[config.mk]
export PLATFORM = asap7
export DESIGN_NAME = npusch_dmrs_re_mapper_flat
export DESIGN_NICKNAME = d
export VERILOG_FILES = /design/src/rtl/npusch_dmrs_re_mapper_if.sv /design/src/rtl/npusch_dmrs_re_mapper.sv /design/src/flat_wrapper.sv
export SDC_FILE = /design/constraint.sdc
export NUM_CORES = 1
export LEC_CHECK = 0
export BUFFER_PORTS_ARGS = -buffer_cell BUFx4_ASAP7_75t_R
export CORE_UTILIZATION = 60
export CORNER = WC
export DETAILED_ROUTE_END_ITERATION = 10
export HOLD_SLACK_MARGIN = 8.0
export MAX_ROUTING_LAYER = M5
export PLACE_DENSITY = 0.92
export SLEW_MARGIN = 15
export SYNTH_ARGS = -nofsm -noshare
export SYNTH_HDL_FRONTEND = slang
export SYNTH_SLANG_ARGS = --single-unit
[constraint.sdc]
# times in ps, capacitances in fF
create_clock -name clk -period 1123 [get_ports clk]
set_input_delay 336.9 -clock clk [delete_from_list [all_inputs] [get_ports clk]]
set_output_delay 336.9 -clock clk [all_outputs]
set_load 10 [all_outputs]
[src/rtl/npusch_dmrs_re_mapper_if.sv]
`default_nettype none
// ============================================================================
// npusch_dmrs_re_mapper_if : DMRS in, data in and RE out handshake bundle
// Revision : 1.0
// ============================================================================
interface npusch_dmrs_re_mapper_if #(
  parameter int DATA_W = 32
);
  logic              dmrs_valid;
  logic [DATA_W-1:0] dmrs_re;
  logic [DATA_W-1:0] dmrs_im;
  logic              dmrs_ready;

  logic              data_valid;
  logic [DATA_W-1:0] data_re;
  logic [DATA_W-1:0] data_im;
  logic              data_ready;

  logic              out_valid;
  logic [DATA_W-1:0] out_re;
  logic [DATA_W-1:0] out_im;
  logic [3:0]        out_sc;
  logic [2:0]        out_sym;
  logic              out_is_dmrs;
  logic              out_slot_start;
  logic [7:0]        out_slot;
  logic              out_ready;

  modport master (
    output dmrs_valid, dmrs_re, dmrs_im,
    output data_valid, data_re, data_im,
    output out_ready,
    input  dmrs_ready, data_ready,
    input  out_valid, out_re, out_im, out_sc, out_sym,
    input  out_is_dmrs, out_slot_start, out_slot
  );

  modport slave (
    input  dmrs_valid, dmrs_re, dmrs_im,
    input  data_valid, data_re, data_im,
    input  out_ready,
    output dmrs_ready, data_ready,
    output out_valid, out_re, out_im, out_sc, out_sym,
    output out_is_dmrs, out_slot_start, out_slot
  );
endinterface
`default_nettype wire

[src/rtl/npusch_dmrs_re_mapper.sv]
`default_nettype none
// ============================================================================
// npusch_dmrs_re_mapper : merges NPUSCH data and buffered DMRS into a
//                         slot-ordered RE stream for the SC-FDMA stage
// Revision : 1.0
// ============================================================================
module npusch_dmrs_re_mapper #(
  parameter int DATA_W     = 32,
  parameter int N_SC       = 12,
  parameter int N_SYM      = 7,
  parameter int DMRS_SYM   = 3,
  parameter int FIFO_DEPTH = 16
) (
  input wire clk,
  input wire rst_n,
  npusch_dmrs_re_mapper_if.slave bus
);

  localparam int          AW        = $clog2(FIFO_DEPTH);
  localparam logic [3:0]  SC_LAST   = 4'(N_SC - 1);
  localparam logic [2:0]  SYM_LAST  = 3'(N_SYM - 1);
  localparam logic [2:0]  SYM_DMRS  = 3'(DMRS_SYM);
  localparam logic [AW:0] FIFO_FULL = (AW + 1)'(FIFO_DEPTH);

  // DMRS buffer: pointers carry one extra wrap bit so full and empty differ
  logic [DATA_W-1:0] fifo_re [FIFO_DEPTH];
  logic [DATA_W-1:0] fifo_im [FIFO_DEPTH];
  logic [AW:0]       wr_ptr;
  logic [AW:0]       rd_ptr;
  logic [AW:0]       fill;
  logic              full;
  logic              empty;
  logic              fifo_wr;
  logic              fifo_rd;
  logic              alive;

  logic [3:0]        sc;
  logic [2:0]        sym;
  logic [7:0]        slot;
  logic              is_dmrs_sym;
  logic              src_avail;
  logic              load_en;

  logic              out_valid_q;
  logic [DATA_W-1:0] out_re_q;
  logic [DATA_W-1:0] out_im_q;
  logic [3:0]        out_sc_q;
  logic [2:0]        out_sym_q;
  logic              out_is_dmrs_q;
  logic              out_slot_start_q;
  logic [7:0]        out_slot_q;

  assign fill        = wr_ptr - rd_ptr;
  assign full        = (fill == FIFO_FULL);
  assign empty       = (fill == '0);
  assign fifo_wr     = bus.dmrs_valid && bus.dmrs_ready;

  assign is_dmrs_sym = (sym == SYM_DMRS);
  assign src_avail   = is_dmrs_sym ? !empty : bus.data_valid;
  assign load_en     = (!out_valid_q || bus.out_ready) && src_avail;
  assign fifo_rd     = load_en && is_dmrs_sym;

  assign bus.dmrs_ready     = alive && !full;
  assign bus.data_ready     = load_en && !is_dmrs_sym;
  assign bus.out_valid      = out_valid_q;
  assign bus.out_re         = out_re_q;
  assign bus.out_im         = out_im_q;
  assign bus.out_sc         = out_sc_q;
  assign bus.out_sym        = out_sym_q;
  assign bus.out_is_dmrs    = out_is_dmrs_q;
  assign bus.out_slot_start = out_slot_start_q;
  assign bus.out_slot       = out_slot_q;

  // Holds dmrs_ready low until the first clock after reset release
  always_ff @(posedge clk or negedge rst_n) begin
    if (!rst_n) begin
      alive <= 1'b0;
    end else begin
      alive <= 1'b1;
    end
  end

  always_ff @(posedge clk) begin
    if (fifo_wr) begin
      fifo_re[wr_ptr[AW-1:0]] <= bus.dmrs_re;
      fifo_im[wr_ptr[AW-1:0]] <= bus.dmrs_im;
    end
  end

  always_ff @(posedge clk or negedge rst_n) begin
    if (!rst_n) begin
      wr_ptr <= '0;
      rd_ptr <= '0;
    end else begin
      if (fifo_wr) begin
        wr_ptr <= wr_ptr + 1'b1;
      end
      if (fifo_rd) begin
        rd_ptr <= rd_ptr + 1'b1;
      end
    end
  end

  // Slot position advances once per RE loaded into the output register
  always_ff @(posedge clk or negedge rst_n) begin
    if (!rst_n) begin
      sc   <= '0;
      sym  <= '0;
      slot <= '0;
    end else if (load_en) begin
      if (sc == SC_LAST) begin
        sc <= '0;
        if (sym == SYM_LAST) begin
          sym  <= '0;
          slot <= slot + 8'd1;
        end else begin
          sym <= sym + 3'd1;
        end
      end else begin
        sc <= sc + 4'd1;
      end
    end
  end

  // Payload fields only change on a load, so a dropped out_valid keeps them
  always_ff @(posedge clk or negedge rst_n) begin
    if (!rst_n) begin
      out_valid_q      <= 1'b0;
      out_re_q         <= '0;
      out_im_q         <= '0;
      out_sc_q         <= '0;
      out_sym_q        <= '0;
      out_is_dmrs_q    <= 1'b0;
      out_slot_start_q <= 1'b0;
      out_slot_q       <= '0;
    end else begin
      if (!out_valid_q || bus.out_ready) begin
        out_valid_q <= src_avail;
      end
      if (load_en) begin
        out_re_q         <= is_dmrs_sym ? fifo_re[rd_ptr[AW-1:0]] : bus.data_re;
        out_im_q         <= is_dmrs_sym ? fifo_im[rd_ptr[AW-1:0]] : bus.data_im;
        out_sc_q         <= sc;
        out_sym_q        <= sym;
        out_is_dmrs_q    <= is_dmrs_sym;
        out_slot_start_q <= (sym == 3'd0) && (sc == 4'd0);
        out_slot_q       <= slot;
      end
    end
  end

endmodule
`default_nettype wire
[src/flat_wrapper.sv]
// flat-port wrapper written by rule: the top's interface ports become plain ports
module npusch_dmrs_re_mapper_flat 
#(
  parameter int DATA_W     = 32,
  parameter int N_SC       = 12,
  parameter int N_SYM      = 7,
  parameter int DMRS_SYM   = 3,
  parameter int FIFO_DEPTH = 16
)
  (clk, rst_n, bus_dmrs_valid, bus_dmrs_re, bus_dmrs_im, bus_data_valid, bus_data_re, bus_data_im, bus_out_ready, bus_dmrs_ready, bus_data_ready, bus_out_valid, bus_out_re, bus_out_im, bus_out_sc, bus_out_sym, bus_out_is_dmrs, bus_out_slot_start, bus_out_slot);
  npusch_dmrs_re_mapper_if #(.DATA_W(DATA_W)) bus_i ();
  input wire clk;
  input wire rst_n;
  input wire logic [$bits(bus_i.dmrs_valid)-1:0] bus_dmrs_valid;
  input wire logic [$bits(bus_i.dmrs_re)-1:0] bus_dmrs_re;
  input wire logic [$bits(bus_i.dmrs_im)-1:0] bus_dmrs_im;
  input wire logic [$bits(bus_i.data_valid)-1:0] bus_data_valid;
  input wire logic [$bits(bus_i.data_re)-1:0] bus_data_re;
  input wire logic [$bits(bus_i.data_im)-1:0] bus_data_im;
  input wire logic [$bits(bus_i.out_ready)-1:0] bus_out_ready;
  output wire logic [$bits(bus_i.dmrs_ready)-1:0] bus_dmrs_ready;
  output wire logic [$bits(bus_i.data_ready)-1:0] bus_data_ready;
  output wire logic [$bits(bus_i.out_valid)-1:0] bus_out_valid;
  output wire logic [$bits(bus_i.out_re)-1:0] bus_out_re;
  output wire logic [$bits(bus_i.out_im)-1:0] bus_out_im;
  output wire logic [$bits(bus_i.out_sc)-1:0] bus_out_sc;
  output wire logic [$bits(bus_i.out_sym)-1:0] bus_out_sym;
  output wire logic [$bits(bus_i.out_is_dmrs)-1:0] bus_out_is_dmrs;
  output wire logic [$bits(bus_i.out_slot_start)-1:0] bus_out_slot_start;
  output wire logic [$bits(bus_i.out_slot)-1:0] bus_out_slot;
  assign bus_i.dmrs_valid = bus_dmrs_valid;
  assign bus_i.dmrs_re = bus_dmrs_re;
  assign bus_i.dmrs_im = bus_dmrs_im;
  assign bus_i.data_valid = bus_data_valid;
  assign bus_i.data_re = bus_data_re;
  assign bus_i.data_im = bus_data_im;
  assign bus_i.out_ready = bus_out_ready;
  assign bus_dmrs_ready = bus_i.dmrs_ready;
  assign bus_data_ready = bus_i.data_ready;
  assign bus_out_valid = bus_i.out_valid;
  assign bus_out_re = bus_i.out_re;
  assign bus_out_im = bus_i.out_im;
  assign bus_out_sc = bus_i.out_sc;
  assign bus_out_sym = bus_i.out_sym;
  assign bus_out_is_dmrs = bus_i.out_is_dmrs;
  assign bus_out_slot_start = bus_i.out_slot_start;
  assign bus_out_slot = bus_i.out_slot;
  npusch_dmrs_re_mapper #(.DATA_W(DATA_W), .N_SC(N_SC), .N_SYM(N_SYM), .DMRS_SYM(DMRS_SYM), .FIFO_DEPTH(FIFO_DEPTH)) u_core (.clk(clk), .rst_n(rst_n), .bus(bus_i));
endmodule
After elaboration in Yosys (flattened, before gate mapping):

Memory sizes are Yosys's and may differ from the RTL's.
Cells that the tools add are included.

* register bits: 108
* memory bits (writable): 1024
* input bits: 133
* output and inout port bits: 84
* memories kept: 2

Memories
* u_core.fifo_im: depth 16, width 32, rd ports 1, clocked after memory_dff 0, wr ports 1, line npusch_dmrs_re_mapper.sv:27 `logic [DATA_W-1:0] fifo_im [FIFO_DEPTH];`
* u_core.fifo_re: depth 16, width 32, rd ports 1, clocked after memory_dff 0, wr ports 1, line npusch_dmrs_re_mapper.sv:26 `logic [DATA_W-1:0] fifo_re [FIFO_DEPTH];`

* add/sub/neg operators: 6
* equality and inequality tests: 4
* mux-type cells: 7
* reduce and logical (&&, ||, !) cells: 16

Operator list (count)
* $mux 32: 2
* $add 5x1->5 const B: 2
* $add 8x1->8 const B: 1
* $logic_and 1x1->1: 6
* $eq 5x5->1 const B: 1
* $logic_not 5->1: 1
* $sub 5x5->5: 1
* $add 4x1->4 const B: 1
* $eq 4x4->1 const B: 1
* $logic_not 1->1: 4
* $logic_not 4->1: 1
* $mux 4: 1
* $add 3x1->3 const B: 1
* $eq 3x2->1 const B: 1
* $eq 3x3->1 const B: 1
* $logic_not 3->1: 1
* $mux 1: 3
* $mux 3: 1
* $reduce_and 3->1: 1
* $reduce_and 2->1: 1
* $logic_or 1x1->1: 1

Logic depth before layout (Yosys ltp):

Gate-level depths: netlist (run 1).

* word-level depth: 7
* gate-level depth with buffers: 10
* mapped depth without buffers: 7

Least setup slack after synthesis (run 1):

No wires, ideal clock.

* path kind: in2out
* start point: input port bus_out_ready
* end point: output port bus_data_ready
* arrival: 529.1 ps
* data required time: 786.1 ps
* path slack: 257.0 ps
* cell stages on the path: 4
* cells stage by stage: OR2x2 -> AND3x1 -> BUFx2 -> BUFx2

* cells in the longest elaborated chain, start to end: 3

RTL lines
* start, declared: line flat_wrapper.sv:20 `input wire logic [$bits(bus_i.out_ready)-1:0] bus_out_ready;`
* $logic_or 1x1->1: line npusch_dmrs_re_mapper.sv:60 `assign load_en = (!out_valid_q || bus.out_ready) && src_avail;`
* $logic_and 1x1->1: line npusch_dmrs_re_mapper.sv:60
* $logic_and 1x1->1: line npusch_dmrs_re_mapper.sv:64 `assign bus.data_ready = load_en && !is_dmrs_sym;`
* end, declared: line flat_wrapper.sv:22 `output wire logic [$bits(bus_i.data_ready)-1:0] bus_data_ready;`

Every way passes these cells.

Worst setup path after layout (run 1):

* start point: register u_core.rd_ptr[0]
* end point: output port bus_dmrs_ready

* cells in the longest elaborated chain, start to end: 4

RTL lines
* start, declared: line npusch_dmrs_re_mapper.sv:29 `logic [AW:0] rd_ptr;`
* start signal, assigned: line npusch_dmrs_re_mapper.sv:99 `rd_ptr <= rd_ptr + 1'b1;`
* $sub 5x5->5: line npusch_dmrs_re_mapper.sv:53 `assign fill = wr_ptr - rd_ptr;`
* $eq 5x5->1: line npusch_dmrs_re_mapper.sv:54 `assign full = (fill == FIFO_FULL);`
* $logic_not 1->1: line npusch_dmrs_re_mapper.sv:63 `assign bus.dmrs_ready = alive && !full;`
* $logic_and 1x1->1: line npusch_dmrs_re_mapper.sv:63
* end, declared: line flat_wrapper.sv:21 `output wire logic [$bits(bus_i.dmrs_ready)-1:0] bus_dmrs_ready;`

Every way passes these cells.

==> flow_metrics.tcl, run 1 <==
set metrics [dict create \
    period_needed_ps 1069 \
    die_h_um 37.3 \
    via_count 49300 \
    cts_root_buffer "BUFx8" \
    critPathMaxFanout 64 \
    final_cell_mix "1110 x NAND2x1, 1024 x DFFHQNx1, 773 x AO21x1, 709 x NOR2x1, 401 x OA21x2" \
    fin_tns_setup_ps 0 \
    synth_fa_ha_area_frac 0 \
    clk_pin_slew_worst_paths_ps 27 \
    finalNonFillerCells 6008 \
    coreArea_sq_um 1240 \
    syn_area_sq_um 747 \
    syn_area_per_cell_sq_um 0.132 \
    routed_wirelength_um 15400 \
    synth_top_area_share 0.400 \
    grt_max_degree 89 \
    post-cts-setup-buffers 0 \
    cts_buffers 58 \
    cap_violations 0 \
    numPortBuffers 216 \
    cts-htree-levels 2 \
    cp_slowest_cell "DFFASRHQNx1" \
    drv_slew 51 \
    routedWlPerCell_um 2.56 \
    synth-simple-area-share 0.237 \
    end_kind "output pin" \
    cp.required_ps 786 \
    relSlewSlack -0.115 \
    startpoint_type "flop" \
    worst_slack_ps 53.5 \
    die_area_sq_um 1390 \
    ant_nets 0 \
    hp-class "reg2reg" \
    grt_pass1_wl_um 23800 \
    crit_chain "INVx6, AOI22x1, AO221x1, XNOR2x1, NAND2x1, AND2x2, BUFx4" \
    seq_area_frac_synth 0.455 \
    worst_pin_slew_ps 357 \
    drt-pass1-iter-count 5 \
    synth_top_area_cell "DFFHQNx1" \
    clk_latency_ps 172 \
    initialDrtViolationCount 1512 \
    cts_resized 0 \
    crit_start "u_core.rd_ptr[0]$_DFFE_PN0P_" \
    p_leak_nw 8360 \
    ir_drop_mv 3.10 \
    status "finished, violations left" \
    grt_pass1_vias 44500 \
    hold_violations 0 \
    power_mw 4.95 \
    dp_cells 5891 \
    nets 5766 \
    yosysWarnings 1 \
    placement_rows 130 \
    synth_area_leaders "DFFHQNx1 40%, NAND2x1 13%, AO21x1 9.1%" \
    netlist-cell-type-count 34 \
    post-place-ws_ps 227 \
    cp_slowest_stage_delay_ps 158 \
    drc 0 \
    hpwl_um 9100 \
    synth-xor-area-share 0.00478 \
    fmax_ghz 0.935 \
    synth_compound_area_frac 0.228 \
    setup_viol 0 \
    cellPowerDensity_nw_per_um2 6340 \
    final_layout_size_suffix_gt1_frac 0.219 \
    hold_start "u_core.bus.out_is_dmrs$_DFFE_PN0P_" \
    track_usage 0.169 \
    start_util 0.604 \
    period_share 0.952 \
    final_common_cell "NAND2x1" \
    clockBufferDepth 3 \
    cts_tree "built" \
    syn_inst 5670 \
    cts_sinks 1132 \
    synth-seq-cells 1132 \
    die_w_um 37.3 \
    cts_hold_buffers 0 \
    io-pin-count 217 \
    crit_arrival_ps 733 \
    num_antenna_cells 0 \
    criticalPathCategory "reg2out" \
    finClkSkew_ps 29.1 \
    r2r-start "u_core.rd_ptr[0]$_DFFE_PN0P_" \
    violations "slew limit" \
    grt-ovfl-total 0 \
    rsz0062_at_grt "false" \
    vias_per_cell 8.20 \
    synth_comb_area_leader "simple AND/OR/NAND/NOR gates" \
    areaGrowthSynthToFinish_pct 4.67 \
    routabilityCongestion 0.619 \
]
==> cell families (layout without fill, tap and decap cells) <==
logic type	after synthesis	count (layout)
other	1	109
XOR/XNOR	22	22
AND/OR/NAND/NOR	2004	2004
flip-flops	1132	1132
buffers and inverters	861	765
AO/OA/AOI/OAI	1650	1650
==> synthesized netlist by cell type (all sizes together) <==
| cell type | n |
|---|---|
| AND2 | 11 |
| AND3 | 67 |
| AND4 | 6 |
| AND5 | 3 |
| AO21 | 778 |
| AO22 | 1 |
| AO221 | 65 |
| AO33 | 128 |
| AOI21 | 1 |
| AOI211 | 11 |
| AOI22 | 2 |
| BUF | 507 |
| DFFASRHQN | 108 |
| DFFHQN | 1024 |
| INV | 354 |
| NAND2 | 1110 |
| NOR2 | 709 |
| OA21 | 401 |
| OA211 | 257 |
| OAI21 | 5 |
| OAI22 | 1 |
| OR2 | 7 |
| OR3 | 17 |
| OR4 | 73 |
| OR5 | 1 |
| TIEHI | 1 |
| XNOR2 | 11 |
| XOR2 | 11 |
==> final timing paths <==
check	to	slack, ps	depth (start not counted)
max in group asynchronous	u_core.slot[3]$_DFFE_PN0P_	748	2
setup reg to reg	u_core.bus.out_im[30]$_DFFE_PN0P_	200	9
min in group asynchronous	u_core.bus.out_im[6]$_DFFE_PN0P_	185	1
hold / removal	u_core.bus.out_is_dmrs$_DFFE_PN0P_	87	1
setup / recovery	bus_dmrs_ready	54	7
hold reg to reg	u_core.bus.out_is_dmrs$_DFFE_PN0P_	87	1
==> routing by layer <==
| metal | share of wire | wire length (um) | global-route usage | vias up |
|---|---|---|---|---|
| M1 | - | - | - | 18700 |
| M2 | 0.34 | 5290 | 0.317 | 26700 |
| M3 | 0.49 | 7550 | 0.270 | 3657 |
| M4 | 0.14 | 2150 | 0.0211 | 274 |
| M5 | 0.023 | 353 | 0.0217 | 0 |
| M6 | 0 | 0 | - | 0 |
| M7 | 0 | 0 | - | - |
==> worst max-delay path: cells and delay by family, from the launching register on <==
kind	cells	cell delay (ps)
xor+xnor	1	38
simple gates	2	85
buf+inv	2	171
flops	1	158
compound gates	2	100
==> sequential cells by signal, summed over array words and instances, names as in the netlist <==
| name | cells |
|---|---|
| u_core.bus.out_sc | 4 |
| u_core.fifo_re | 512 |
| u_core.alive | 1 |
| u_core.sym | 3 |
| u_core.bus.out_im | 32 |
| u_core.wr_ptr | 5 |
| u_core.bus.out_valid | 1 |
| u_core.bus.out_re | 32 |
| u_core.slot | 8 |
| u_core.bus.out_slot | 8 |
| u_core.sc | 4 |
| u_core.bus.out_is_dmrs | 1 |
| u_core.rd_ptr | 5 |
| u_core.bus.out_sym | 3 |
| u_core.bus.out_slot_start | 1 |
| u_core.fifo_im | 512 |
==> power breakdown <==
| part | switching, mW | internal, mW |
|---|---|---|
| logic | 0.962 | 1.06 |
| clock network | 0.332 | 0.387 |
| registers | 0.379 | 1.82 |
==> per-stage QoR <==
stage	util	area [sq um]	hold slack, ps
2_1_floorplan	-	751	82.4
3_3_place_gp	0.607	751	86.2
3_5_place_dp	0.608	751	86.8
4_1_cts	0.631	779	86.4
5_1_grt	0.632	781	87.1
6_report	0.632	781	86.8
==> final cells by class <==
cell class | instances | area (sq um)
clock buffers | 89 | 25.1
clock inverters | 20 | 3.22
fillers | 5455 | 454
inverters | 354 | 15.7
multi-input cells | 3676 | 351
flip-flops and latches | 1132 | 340
well taps | 326 | 9.51
tie cells | 109 | 4.77
repair buffers | 302 | 32.9
Power figures use the tool's default switching activity.
==> run 2: changes to the inputs <==
--- a/config.mk
+++ b/config.mk
@@ -5,7 +5,7 @@
 export SDC_FILE = /design/constraint.sdc
 export NUM_CORES = 1
 export LEC_CHECK = 0
-export BUFFER_PORTS_ARGS = -buffer_cell BUFx4_ASAP7_75t_R
+export BUFFER_PORTS_ARGS = -buffer_cell BUFx2_ASAP7_75t_R
 export CORE_UTILIZATION = 60
 export CORNER = WC
 export DETAILED_ROUTE_END_ITERATION = 10
==> flow_metrics.tcl, run 2 (same netlist as run 1, synthesis figures left out) <==
set metrics [dict create \
    status "finished, violations left" \
    violations "slew limit" \
    criticalPathCategory "reg2out" \
    cts_sinks 1132 \
    placement_rows 130 \
    start_util 0.604 \
    routedWlPerCell_um 2.61 \
    die_w_um 37.3 \
    numPortBuffers 216 \
    drc 0 \
    routed_wirelength_um 15700 \
    pwr-share-clk 0.137 \
    p_seq_frac 0.452 \
    initialDrtViolationCount 1604 \
    areaGrowthSynthToFinish_pct 3.30 \
    cts_tree "built" \
    fin_tns_setup_ps 0 \
    cts-htree-levels 2 \
    die_area_sq_um 1390 \
    period_needed_ps 1067 \
    post-place-ws_ps 244 \
    routabilityCongestion 0.642 \
    clockBufferDepth 3 \
    hpwl_um 9220 \
    ir_drop_mv 4.07 \
    rsz0062_at_grt "false" \
    clk_latency_ps 167 \
    end_kind "output pin" \
    setup_viol 0 \
    nets 5764 \
    grt_pass1_wl_um 24000 \
    grt-ovfl-total 0 \
    die_h_um 37.3 \
    startpoint_type "flop" \
    switchingPower_mw 1.67 \
    track_usage 0.172 \
    clk_pin_slew_worst_paths_ps 26 \
    combPwrFrac 0.410 \
    grt_pass1_vias 44800 \
    final_common_cell "NAND2x1" \
    io-pin-count 217 \
    fmax_ghz 0.938 \
    hold_violations 0 \
    vias_per_cell 8.26 \
    cellPowerDensity_nw_per_um2 6320 \
    worst_slack_ps 56.5 \
    cp.required_ps 786 \
    crit_start "u_core.rd_ptr[3]$_DFFE_PN0P_" \
    fillCellCount 5401 \
    cts_buffers 59 \
    worst_pin_slew_ps 321 \
    crit_arrival_ps 730 \
    reg2reg_depth 7 \
    power_mw 4.87 \
    coreArea_sq_um 1240 \
    hold_depth 1 \
    cts_root_buffer "BUFx8" \
    cts_resized 0 \
    r2r-start "u_core.rd_ptr[1]$_DFFE_PN0P_" \
    drv_slew 8 \
    via_count 49600 \
    final_cell_mix "1110 x NAND2x1, 1024 x DFFHQNx1, 773 x AO21x1, 709 x NOR2x1, 401 x OA21x2" \
    cts_hold_buffers 0 \
    relSlewSlack -0.00390 \
    hp-class "reg2reg" \
    p_leak_nw 8070 \
    finClkSkew_ps 22.8 \
    period_share 0.950 \
    final_layout_size_suffix_gt1_frac 0.219 \
    grt_max_degree 89 \
    hold_start "u_core.bus.out_is_dmrs$_DFFE_PN0P_" \
    post-cts-setup-buffers 0 \
    p_int_mw 3.20 \
    drt-pass1-iter-count 6 \
    p_sw_frac 0.342 \
    hold_ws_ps 90.8 \
    ant_nets 0 \
    critPathMaxFanout 68 \
    num_antenna_cells 0 \
    cap_violations 0 \
]
[run 2: cell types whose count changed in the layout (fill, tap and decap cells not counted), sizes merged]
cell,previous run,this run
BUF,391,390
CKINVDC,4,3
INV,370,371
[run 2: path summary, 6_finish.rpt]
| check | to | slack [ps] |
|---|---|---|
| worst max-delay path | bus_dmrs_ready | 56 |
| worst min-delay path | u_core.bus.out_is_dmrs$_DFFE_PN0P_ | 91 |
| worst max register to register | u_core.fifo_re[0][25]$_DFFE_PP_ | 244 |
| worst min register to register | u_core.bus.out_is_dmrs$_DFFE_PN0P_ | 91 |
| max in group asynchronous | u_core.bus.out_re[0]$_DFFE_PN0P_ | 694 |
| min in group asynchronous | u_core.bus.out_im[0]$_DFFE_PN0P_ | 205 |
[run 2: metal layers]
layer,vias up,wire length [um],GRT usage
M1,18700,-,-
M2,26800,5200,0.316
M3,3811,7540,0.269
M4,363,2520,0.0335
M5,0,445,0.0254
M6,0,0,-
M7,-,0,-
[run 2: area by class of cell]
| class | count | area (sq um) | area share |
|---|---|---|---|
| Multi-Input combinational cell | 3676 | 351 | 0.455 |
| Tap cell | 326 | 9.51 | 0.0123 |
| Timing Repair Buffer | 299 | 25.6 | 0.0332 |
| Clock inverter | 20 | 2.48 | 0.00321 |
| Sequential cell | 1132 | 340 | 0.440 |
| Inverter | 354 | 15.7 | 0.0204 |
| Tie cell | 109 | 4.77 | 0.00618 |
| Clock buffer | 91 | 23.0 | 0.0298 |
[run 2: critical path, cell delays in order, from the launching register on]
cell         delay [ps]
DFFASRHQNx1         111
BUFx5               106
NAND2x1              53
AND5x2              109
NAND2x1              46
AND2x2               48
BUFx2                57
[run 2: stage by stage]
stage / utilization / instance area (sq um) / cells
6_report: 0.624 / 771 / 6007
5_1_grt: 0.624 / 771 / 6007
4_1_cts: 0.623 / 770 / 5999
3_5_place_dp: 0.602 / 744 / 5888
3_3_place_gp: 0.602 / 744 / 5888
2_1_floorplan: - / 751 / 5778
[run 2: power by group through the flow]
stage	registers [mW]	clock network, mW	logic (mW)
after floorplan	2.19	0	1.79
after detailed placement	2.23	0	1.96
after global placement	2.22	0	1.94
after CTS	2.20	0.667	1.98
after global routing	2.23	0.694	2.08
final	2.20	0.670	2.00
==> run 3: changes to the inputs <==
--- a/config.mk
+++ b/config.mk
@@ -5,7 +5,7 @@
 export SDC_FILE = /design/constraint.sdc
 export NUM_CORES = 1
 export LEC_CHECK = 0
-export BUFFER_PORTS_ARGS = -buffer_cell BUFx2_ASAP7_75t_R
+export BUFFER_PORTS_ARGS = -buffer_cell BUFx3_ASAP7_75t_R
 export CORE_UTILIZATION = 60
 export CORNER = WC
 export DETAILED_ROUTE_END_ITERATION = 10
==> flow_metrics.tcl, run 3 (same netlist as run 1, synthesis figures left out) <==
set metrics [dict create \
    status "finished, violations left" \
    violations "slew limit" \
    hold_violations 0 \
    critPathMaxFanout 50 \
    finClkSkew_ps 22.9 \
    dp_cells 5886 \
    areaGrowthSynthToFinish_pct 4.14 \
    end_kind "output pin" \
    final_layout_size_suffix_gt1_frac 0.219 \
    die_w_um 37.3 \
    drv_slew 29 \
    period_needed_ps 1052 \
    r2r_slack_ps 208 \
    cts_root_buffer "BUFx8" \
    vias_per_cell 8.27 \
    io-pin-count 217 \
    cts_sinks 1132 \
    initialDrtViolationCount 1532 \
    fmax_ghz 0.951 \
    placed_area_sq_um 747 \
    hpwl_um 9340 \
    hp-class "reg2reg" \
    final_cell_area_sq_um 778 \
    grt_pass1_vias 44800 \
    start_util 0.604 \
    power_mw 4.93 \
    cap_violations 0 \
    critPathTopFamily "simple AND/OR/NAND/NOR gates" \
    cts_tree "built" \
    numPortBuffers 216 \
    grt-ovfl-total 0 \
    drc 0 \
    finalNonFillerCells 6005 \
    criticalPathCategory "reg2out" \
    cellPowerDensity_nw_per_um2 6330 \
    crit_buf_inv 2 \
    cts_resized 0 \
    grt_max_degree 91 \
    routedWlPerCell_um 2.66 \
    via_count 49700 \
    final_core_util 0.629 \
    routed-wl-m3_um 7760 \
    crit_chain "BUFx5, XNOR2x1, AND5x2, NAND2x1, AND2x2, BUFx3" \
    die_area_sq_um 1390 \
    num_antenna_cells 0 \
    startpoint_type "flop" \
    cts-htree-levels 2 \
    cp_slowest_stage_delay_ps 116 \
    die_h_um 37.3 \
    track_usage 0.174 \
    cts_hold_buffers 0 \
    grt_pass1_wl_um 24300 \
    cp.required_ps 786 \
    routabilityCongestion 0.639 \
    fin_tns_setup_ps 0 \
    nets 5764 \
    period_share 0.937 \
    setup_viol 0 \
    top_layer "M5" \
    ir_drop_mv 3.13 \
    cp_slowest_cell "AND5x2" \
    drt-pass1-iter-count 5 \
    placement_rows 130 \
    final_common_cell "NAND2x1" \
    relSlewSlack -0.0440 \
    wl_m2_um 5270 \
    rsz0062_at_grt "false" \
    ant_nets 0 \
    cts_buffers 58 \
    wl_m4_um 2510 \
    clk_pin_slew_worst_paths_ps 26 \
    worst_pin_slew_ps 334 \
    final_cell_mix "1110 x NAND2x1, 1024 x DFFHQNx1, 773 x AO21x1, 709 x NOR2x1, 401 x OA21x2" \
    crit_arrival_ps 715 \
    clk_latency_ps 164 \
    p_leak_nw 8260 \
    post-cts-setup-buffers 0 \
    coreArea_sq_um 1240 \
    routed_wirelength_um 16000 \
    clockBufferDepth 3 \
]
## run 3: per-layer routing
| layer | vias up | global-route usage |
|---|---|---|
| M3 | 3918 | 0.278 |
| M5 | 0 | 0.0255 |
| M4 | 343 | 0.0287 |
| M6 | 0 | - |
| M1 | 18700 | - |
| M7 | - | - |
| M2 | 26700 | 0.320 |
## run 3: report_power, final
group	switching [mW]	internal, mW	total (mW)
clock network	0.330	0.356	0.686
logic	0.970	1.06	2.04
registers	0.378	1.82	2.20
total	1.68	3.24	4.93
## run 3: path summary, 6_finish.rpt
check,start,endpoint,cells past startpoint
max in group asynchronous,rst_n,u_core.bus.out_re[1]$_DFFE_PN0P_,2
worst min register to register,u_core.bus.out_is_dmrs$_DFFE_PN0P_,u_core.bus.out_is_dmrs$_DFFE_PN0P_,1
worst max register to register,u_core.rd_ptr[3]$_DFFE_PN0P_,u_core.sc[2]$_DFFE_PN0P_,9
worst min-delay path,u_core.bus.out_is_dmrs$_DFFE_PN0P_,u_core.bus.out_is_dmrs$_DFFE_PN0P_,1
worst max-delay path,u_core.rd_ptr[0]$_DFFE_PN0P_,bus_dmrs_ready,6
min in group asynchronous,rst_n,u_core.bus.out_im[3]$_DFFE_PN0P_,1
## run 3: layout make-up
class / count / area (sq um)
tie: 109 / 4.77
tap: 326 / 9.51
inverter: 354 / 15.7
timing repair buffer: 300 / 30.7
fill: 5411 / 458
multi-input combinational: 3676 / 351
clock buffer: 85 / 23.3
sequential: 1132 / 340
clock inverter: 23 / 3.35
## run 3: through the flow
stage                     setup slack (ps)  hold WS (ps)
after detailed placement               241          88.1
after floorplan                        257          82.4
final                                 71.0          87.5
after global routing                  39.6          92.0
after global placement                 245          86.9
after CTS                             58.5          87.8
